File: src/rtl/regfile_mp_pkg.sv
// Shared definitions for the multi-port register file.
//   XLEN_DEF   : default data width in bits
//   NREGS_DEF  : default register count (power of two)
//   REG_AW     : address width for the default register count
//   reg_addr_t : register-address type for the default configuration
package regfile_mp_pkg;
  localparam int XLEN_DEF  = 32;
  localparam int NREGS_DEF = 32;
  localparam int REG_AW    = $clog2(NREGS_DEF);

  typedef logic [REG_AW-1:0] reg_addr_t;
endpackage

File: src/rtl/regfile_scoreboard.sv
// Busy-bit scoreboard for the register file.
// Ports:
//   clk_i, rst_n_i : clock (rising edge) and async active-low reset
//   wr_we_i/wr_addr_i : writebacks; a written register becomes not-busy
//   rsv_we_i/rsv_addr_i : reservation at issue; marks the register busy
//   flush_i        : clears every busy bit on the next edge
//   busy_o         : registered scoreboard state
//   busy_next_o    : state that will be loaded on the next edge
module regfile_scoreboard
  import regfile_mp_pkg::*;
#(
  parameter int NREGS = NREGS_DEF,
  parameter int NWR   = 2,
  parameter int AW    = $clog2(NREGS)
) (
  input  logic                    clk_i,
  input  logic                    rst_n_i,
  input  logic [NWR-1:0]          wr_we_i,
  input  logic [NWR-1:0][AW-1:0]  wr_addr_i,
  input  logic                    rsv_we_i,
  input  logic [AW-1:0]           rsv_addr_i,
  input  logic                    flush_i,
  output logic [NREGS-1:0]        busy_o,
  output logic [NREGS-1:0]        busy_next_o
);

  // Order matters: writebacks clear first, then a reservation sets, so a
  // same-cycle reserve supersedes the retiring writeback. Flush overrides all.
  always_comb begin
    busy_next_o = busy_o;
    for (int k = 0; k < NWR; k++) begin
      if (wr_we_i[k] && (wr_addr_i[k] != '0)) begin
        busy_next_o[wr_addr_i[k]] = 1'b0;
      end
    end
    if (rsv_we_i && (rsv_addr_i != '0)) begin
      busy_next_o[rsv_addr_i] = 1'b1;
    end
    if (flush_i) begin
      busy_next_o = '0;
    end
    busy_next_o[0] = 1'b0;
  end

  always_ff @(posedge clk_i or negedge rst_n_i) begin
    if (!rst_n_i) begin
      busy_o <= '0;
    end else begin
      busy_o <= busy_next_o;
    end
  end

endmodule

File: src/rtl/regfile_mp.sv
// Multi-port register file with write bypass and busy-bit scoreboard.
// Ports:
//   clk_i, rst_n_i        : clock (rising edge) and async active-low reset
//   rd_addr_i/rd_data_o   : NRD read ports (combinational or registered)
//   rd_busy_o             : per read port, selected register has a pending writeback
//   wr_we_i/wr_addr_i/wr_data_i : NWR write ports, higher index wins on conflict
//   rsv_we_i/rsv_addr_i   : destination reservation at issue
//   flush_i               : clear all busy bits
//   busy_o                : registered scoreboard vector
// Register 0 is hard-wired to zero and never busy.
module regfile_mp
  import regfile_mp_pkg::*;
#(
  parameter int XLEN   = XLEN_DEF,
  parameter int NREGS  = NREGS_DEF,
  parameter int NRD    = 2,
  parameter int NWR    = 2,
  parameter int RD_LAT = 0,
  parameter int AW     = $clog2(NREGS)
) (
  input  logic                     clk_i,
  input  logic                     rst_n_i,
  input  logic [NRD-1:0][AW-1:0]   rd_addr_i,
  output logic [NRD-1:0][XLEN-1:0] rd_data_o,
  output logic [NRD-1:0]           rd_busy_o,
  input  logic [NWR-1:0]           wr_we_i,
  input  logic [NWR-1:0][AW-1:0]   wr_addr_i,
  input  logic [NWR-1:0][XLEN-1:0] wr_data_i,
  input  logic                     rsv_we_i,
  input  logic [AW-1:0]            rsv_addr_i,
  input  logic                     flush_i,
  output logic [NREGS-1:0]         busy_o
);

  logic [XLEN-1:0]           mem [NREGS];
  logic [NREGS-1:0]          busy_next;
  logic [NRD-1:0][XLEN-1:0]  fwd_data;
  logic [NRD-1:0]            wr_hit;
  logic [NRD-1:0]            src_busy;

  regfile_scoreboard #(
    .NREGS (NREGS),
    .NWR   (NWR),
    .AW    (AW)
  ) u_scoreboard (
    .clk_i       (clk_i),
    .rst_n_i     (rst_n_i),
    .wr_we_i     (wr_we_i),
    .wr_addr_i   (wr_addr_i),
    .rsv_we_i    (rsv_we_i),
    .rsv_addr_i  (rsv_addr_i),
    .flush_i     (flush_i),
    .busy_o      (busy_o),
    .busy_next_o (busy_next)
  );

  // Later ports are applied last, so the higher-indexed port wins.
  always_ff @(posedge clk_i or negedge rst_n_i) begin
    if (!rst_n_i) begin
      for (int i = 0; i < NREGS; i++) begin
        mem[i] <= '0;
      end
    end else begin
      for (int k = 0; k < NWR; k++) begin
        if (wr_we_i[k] && (wr_addr_i[k] != '0)) begin
          mem[wr_addr_i[k]] <= wr_data_i[k];
        end
      end
    end
  end

  // fwd_data is the value the addressed register holds after this edge:
  // the winning write data if written this cycle, otherwise the array.
  // That is the zero-latency bypass value and also what the registered
  // read port must capture.
  always_comb begin
    for (int j = 0; j < NRD; j++) begin
      wr_hit[j]   = 1'b0;
      fwd_data[j] = mem[rd_addr_i[j]];
      for (int k = 0; k < NWR; k++) begin
        if (wr_we_i[k] && (wr_addr_i[k] == rd_addr_i[j])) begin
          wr_hit[j]   = 1'b1;
          fwd_data[j] = wr_data_i[k];
        end
      end
      if (rd_addr_i[j] == '0) begin
        wr_hit[j]   = 1'b0;
        fwd_data[j] = '0;
      end
      // Combinational mode reports the current state masked by an
      // in-flight writeback; registered mode captures the post-edge state.
      if (RD_LAT == 0) begin
        src_busy[j] = busy_o[rd_addr_i[j]] & ~wr_hit[j];
      end else begin
        src_busy[j] = busy_next[rd_addr_i[j]];
      end
    end
  end

  if (RD_LAT == 0) begin : g_rd_comb
    assign rd_data_o = fwd_data;
    assign rd_busy_o = src_busy;
  end else begin : g_rd_reg
    always_ff @(posedge clk_i or negedge rst_n_i) begin
      if (!rst_n_i) begin
        rd_data_o <= '0;
        rd_busy_o <= '0;
      end else begin
        rd_data_o <= fwd_data;
        rd_busy_o <= src_busy;
      end
    end
  end

endmodule
File: config.mk
export PLATFORM = asap7
export DESIGN_NAME = regfile_mp
export DESIGN_NICKNAME = d
export VERILOG_FILES = /design/src/rtl/regfile_mp_pkg.sv /design/src/rtl/regfile_scoreboard.sv /design/src/rtl/regfile_mp.sv
export SDC_FILE = /design/constraint.sdc
export NUM_CORES = 2
export LEC_CHECK = 0
export BUFFER_PORTS_ARGS = -buffer_cell BUFx3_ASAP7_75t_R
export CAP_MARGIN = 20
export CORE_MARGIN = 1.5
export CORE_UTILIZATION = 66
export CORNER = BC
export DETAILED_ROUTE_END_ITERATION = 12
export HOLD_SLACK_MARGIN = 5.0
export PLACE_DENSITY_LB_ADDON = 0.3
export SETUP_SLACK_MARGIN = 20.0
export SLEW_MARGIN = 20
export SYNTH_ARGS = -nofsm -noshare
export SYNTH_HDL_FRONTEND = slang
export SYNTH_SLANG_ARGS = --single-unit
File: constraint.sdc
# times in ps, capacitances in fF
create_clock -name clk_i -period 500 [get_ports clk_i]
set_clock_uncertainty 15 [all_clocks]
set_input_delay 75 -clock clk_i [delete_from_list [all_inputs] [get_ports clk_i]]
set_output_delay 75 -clock clk_i [all_outputs]
set_load 2 [all_outputs]
* After elaboration in Yosys (flattened, before gate mapping)
Index checks and enable logic that the tools add are counted.
W data, S select, Z words.
** Storage, ports and cells
- Register bits after elaboration :: 1055
- Latch bits :: 0
- Bits in writable memories :: 0
- ROM bits :: 0
- Bits of input ports :: 95
- Output and inout bits :: 98
- Word-level logic and storage cells :: 121
- Memories kept :: 0
** Cells by class
- Add/subtract/negate cells :: 0
- $mul :: 0
- Div/mod/pow operators :: 0
- Order comparisons :: 14
- Equality and inequality tests :: 4
- Shift operators :: 0
- Mux-type cells :: 40
- Bitwise operators :: 13
- Reduce and logical (&&, ||, !) cells :: 17
** Operators with widths (number)
- $bwmux W1024 :: 2
- $mux W1024 :: 2
- $mux W32 :: 16
- $bmux W32 S5 :: 2
- $demux W32 S5 :: 2
- $and A32 B32 Y32 :: 2
- $not A32 Y32 :: 2
- $or A32 B32 Y32 :: 1
- $lt A5 B6 Y1 const B :: 5
- $ge A6 B6 Y1 const B :: 4
- $not A5 Y6 :: 4
- $eq A5 B5 Y1 :: 4
- $demux W1 S5 :: 3
- $ge A5 B1 Y1 const B :: 3
- $reduce_bool A5 Y1 :: 3
- $logic_and A1 B1 Y1 :: 12
- $lt A6 B1 Y1 const B :: 2
- $mux W1 :: 11
- $bmux W1 S5 :: 2
- $logic_not A5 Y1 :: 2
- $and A1 B1 Y1 :: 2
- $not A1 Y1 :: 2

* Longest topological paths before layout
- Depth after elaboration :: 12
- Gate-level depth with buffers :: 11
- Mapped depth without buffers :: 7

* Cells and area by module
Synthesis repeated with hierarchy kept, for this count alone.
** Unflattened totals
- Cell total of the unflattened synthesis :: 9235
- Area total of the unflattened synthesis :: 1158.789 um2
** Modules (own cells, without submodules)
- regfile_mp :: instances 1, cells each 9002, area each 1127.909 um2, sequential area each 376.047 um2
- regfile_scoreboard :: instances 1, cells each 233, area each 30.880 um2, sequential area each 11.751 um2

* Worst setup path before layout
Ideal clock, no wire load.
- Path kind :: in2out
- Start point :: input port rd_addr_i[5] in the netlist's numbering
- End point :: output port rd_data_o[55] in the netlist's numbering
- Arrival :: 269.0 ps
- Data required time :: 410.0 ps
- Slack :: 141.0 ps
- Stages :: 10
- Buffers on the path :: 4
- Cell sequence :: BUFx3 > BUFx6f > BUFx6f > BUFx4f > NAND2x1 > OA211x2 > OR5x1 > AO21x1 > AO221x1 > OA211x2
** RTL lines
- start: declaration :: line regfile_mp.sv:23 : input logic [NRD-1:0][AW-1:0] rd_addr_i,
- end: declaration :: line regfile_mp.sv:24 : output logic [NRD-1:0][XLEN-1:0] rd_data_o,

==> impl_metrics.py <==
metrics = {
    "status": {
        "status": "completed",
    },
    "synthesis": {
        "synth_common_cells": "BUFx2, DFFASRHQNx1, OA21x2, OA211x2, NAND2x1",
        "synth.largest_area_cell": "DFFASRHQNx1",
        "synthArstFlopShare": 1.00,
        "synthTopCellsByArea": "DFFASRHQNx1, AO221x1, OA211x2, OA21x2, BUFx2",
        "ys_seq_area_frac": 0.335,
        "ys_ff_latch": 1023,
        "synthMostInstantiatedCell": "BUFx2",
        "yosysTopAreaCellShare": 0.335,
        "synth_ff_type": "DFFASRHQNx1",
        "ys_warn_count": 1,
        "synth_cells": 9116,
        "syn_avg_cell_area_um2": 0.127,
        "ys_types": 38,
        "synthesis.area_um2": 1160,
    },
    "timing": {
        "period_share": 0.989,
        "hold_viol_final": 0,
        "setup_ws_ps": 5.72,
        "max_slew_margin": 0.229,
        "rsz0062_at_grt": "yes",
        "worstMarginPinSlew_ps": 247,
        "setup_violations": 0,
        "setup_tns_ps": 0,
        "slew_viol_final": 0,
        "max_freq_ghz": 2.02,
        "period_minus_slack_ps": 494,
        "timing.hold.ws_ps": 11.5,
    },
    "pwr": {
        "pwr-share-comb": 0.409,
        "p_per_area_nw_per_um2": 10300,
        "clkPwrFrac": 0.199,
        "swShare": 0.343,
        "power_switching_mw": 4.27,
        "leakage_nw": 632,
        "power.internal_mw": 8.20,
        "irDropWorstVdd_v": 0.00564,
        "seqPwrFrac": 0.392,
    },
    "grt": {
        "grt_pass1_wl_um": 61700,
        "grt_max_degree": 94,
        "grt-ovfl-total": 0,
        "track_usage": 0.258,
        "grt_pass1_vias": 89700,
    },
    "worst_setup_path": {
        "path_max_fanout": 82,
        "critPathRequiredTime_ps": 410,
        "end_kind": "primary output",
        "cp_cell_sequence": "BUFx12, BUFx12f, OA211x2, OR3x1, AO21x1, AO21x1, AO221x1, OA211x2, BUFx3",
        "path_class": "input port to primary output",
        "cp.arrival_ps": 404,
        "crit_path_top_delay_cell": "OA211x2",
        "start_kind": "input port",
        "crit_family": "compound AO/OA/AOI/OAI gates",
        "critPathMaxStageDelay_ps": 66,
        "cp_num_buf_inv": 3,
    },
    "clock_network": {
        "cts_tree": "built",
        "clk_latency_ps": 96,
        "numClockSinks": 1023,
        "cts_setup_buffers": 0,
        "root_buffer": "BUFx8",
        "cts_made_buffers": 55,
        "htreeDepth": 2,
        "clockBufferDepth": 3,
        "clk_pin_slew_ps": 15,
    },
    "layout": {
        "syn2layout_area_growth_pct": 4.63,
        "fillers": 9012,
        "final_cells": 10100,
        "antenna_cells": 0,
        "layout-drive-gt1-share": 0.324,
        "finalNetCount": 9740,
    },
    "drt": {
        "drtIter0Drc": 5596,
        "wl_um": 45800,
        "via_count": 109000,
        "highest_layer": "M7",
        "drt-pass1-iter-count": 6,
        "wl_m4_um": 12500,
        "drt.antenna.violating_nets": 0,
        "drc_errors": 0,
        "wl_per_cell_um": 4.54,
        "wl_m3_um": 19600,
        "vias_per_cell": 10.8,
        "wl_m2_um": 9170,
    },
    "placement": {
        "gp_congestion": 0.702,
        "place.port_buffers": 191,
        "dpl.cell_count": 9925,
        "dpl_worst_slack_ps": 43.6,
        "dpl.hpwl_um": 29000,
    },
    "floorplan": {
        "chipHeight_um": 44.9,
        "core_um2": 1740,
        "die_w_um": 44.9,
        "initial_core_util": 0.666,
        "die_area_um2": 2020,
        "num_rows": 154,
        "pin_count": 193,
    },
    "hold_path": {
        "hold_class": "input port to register",
    },
    "flow_run": {
        "drv_cap": 0,
    },
}
==> final timing paths <==
path / to / slack (ps) / depth (start not counted) / from
worst max-delay path: rd_data_o[61] / 6 / 9 / rd_addr_i[5]
worst min-delay path: mem[194] / 11 / 3 / wr_data_i[34]
worst max register to register: u_scoreboard.busy_o[19] / 356 / 3 / u_scoreboard.busy_o[19]
worst min register to register: u_scoreboard.busy_o[28] / 34 / 2 / u_scoreboard.busy_o[28]
max in group asynchronous: mem[638] / 324 / 5 / rst_n_i
min in group asynchronous: mem[935] / 13 / 4 / rst_n_i
==> worst register-to-register path, delay by kind of cell, from the launching register on <==
kind / cells / stage delay [ps]
flip-flops: 1 / 51
buffers and inverters: 1 / 25
AND/OR/NAND/NOR: 1 / 16
AO/OA/AOI/OAI: 1 / 25
==> registers in the layout (all words and copies together) (netlist names) <==
name and flops:
u_scoreboard.busy_o 31, mem 992
==> power groups by stage <==
stage          Sequential [mW]  Clock, mW  Combinational (mW)
3_3_place_gp              4.91          0                4.87
3_5_place_dp              4.91          0                4.94
4_1_cts                   4.86       2.42                4.97
2_1_floorplan             4.79          0                4.36
5_1_grt                   4.91       2.51                5.20
6_report                  4.89       2.48                5.10
==> what timing repair did <==
| item | CTS | global route |
|---|---|---|
| hold buffers | 48 | 0 |
| endpoints found under the hold margin | 316 | 0 |
| resized for setup | 0 | 7 |
| setup endpoints to repair | 0 | 5 |
==> cells in the final DEF, fill, tap and decap left out, drive strengths merged, types with 81 or more instances in the layout <==
cell          n
DFFASRHQN  1023
TIEHI      1023
OA21        964
OA211       942
NAND2       878
NOR2        783
AO221       773
BUF         678
AO21        640
INV         626
AND2        468
OR3         313
AND3        123
AOI22        88
AO22         81
==> kinds of logic after synthesis <==
group           count (synthesis)  synth area share
compound gates               3714             0.369
xor+xnor                        9           0.00125
buf+inv                      1755            0.0971
flops                        1023             0.335
other cells                     2         0.0000755
simple gates                 2613             0.198
==> layout make-up <==
cell class                 count  area [um^2]  area share
timing repair buffer         596         58.8      0.0484
multi-input combinational   6336          660       0.544
clock inverter                17         1.56     0.00129
inverter                     609         26.8      0.0221
tie                         1024         44.8      0.0369
clock buffer                  82         21.9      0.0181
tap                          386         11.3     0.00928
sequential                  1023          388       0.320
==> through the flow <==
stage,power (mW),area [um^2],util
2_1_floorplan,9.15,1200,-
3_3_place_gp,9.77,1190,0.681
3_5_place_dp,9.85,1190,0.681
4_1_cts,12.3,1210,0.697
5_1_grt,12.6,1210,0.697
6_report,12.5,1210,0.697
==> per-layer routing <==
metal / global-route usage / vias up
M7: 0.00422 / -
M4: 0.186 / 3353
M2: 0.504 / 54300
M5: 0.110 / 519
M3: 0.478 / 17700
M6: 0.0145 / 37
M1: - / 32700
Note: power is estimated with default switching activity, not from simulation.
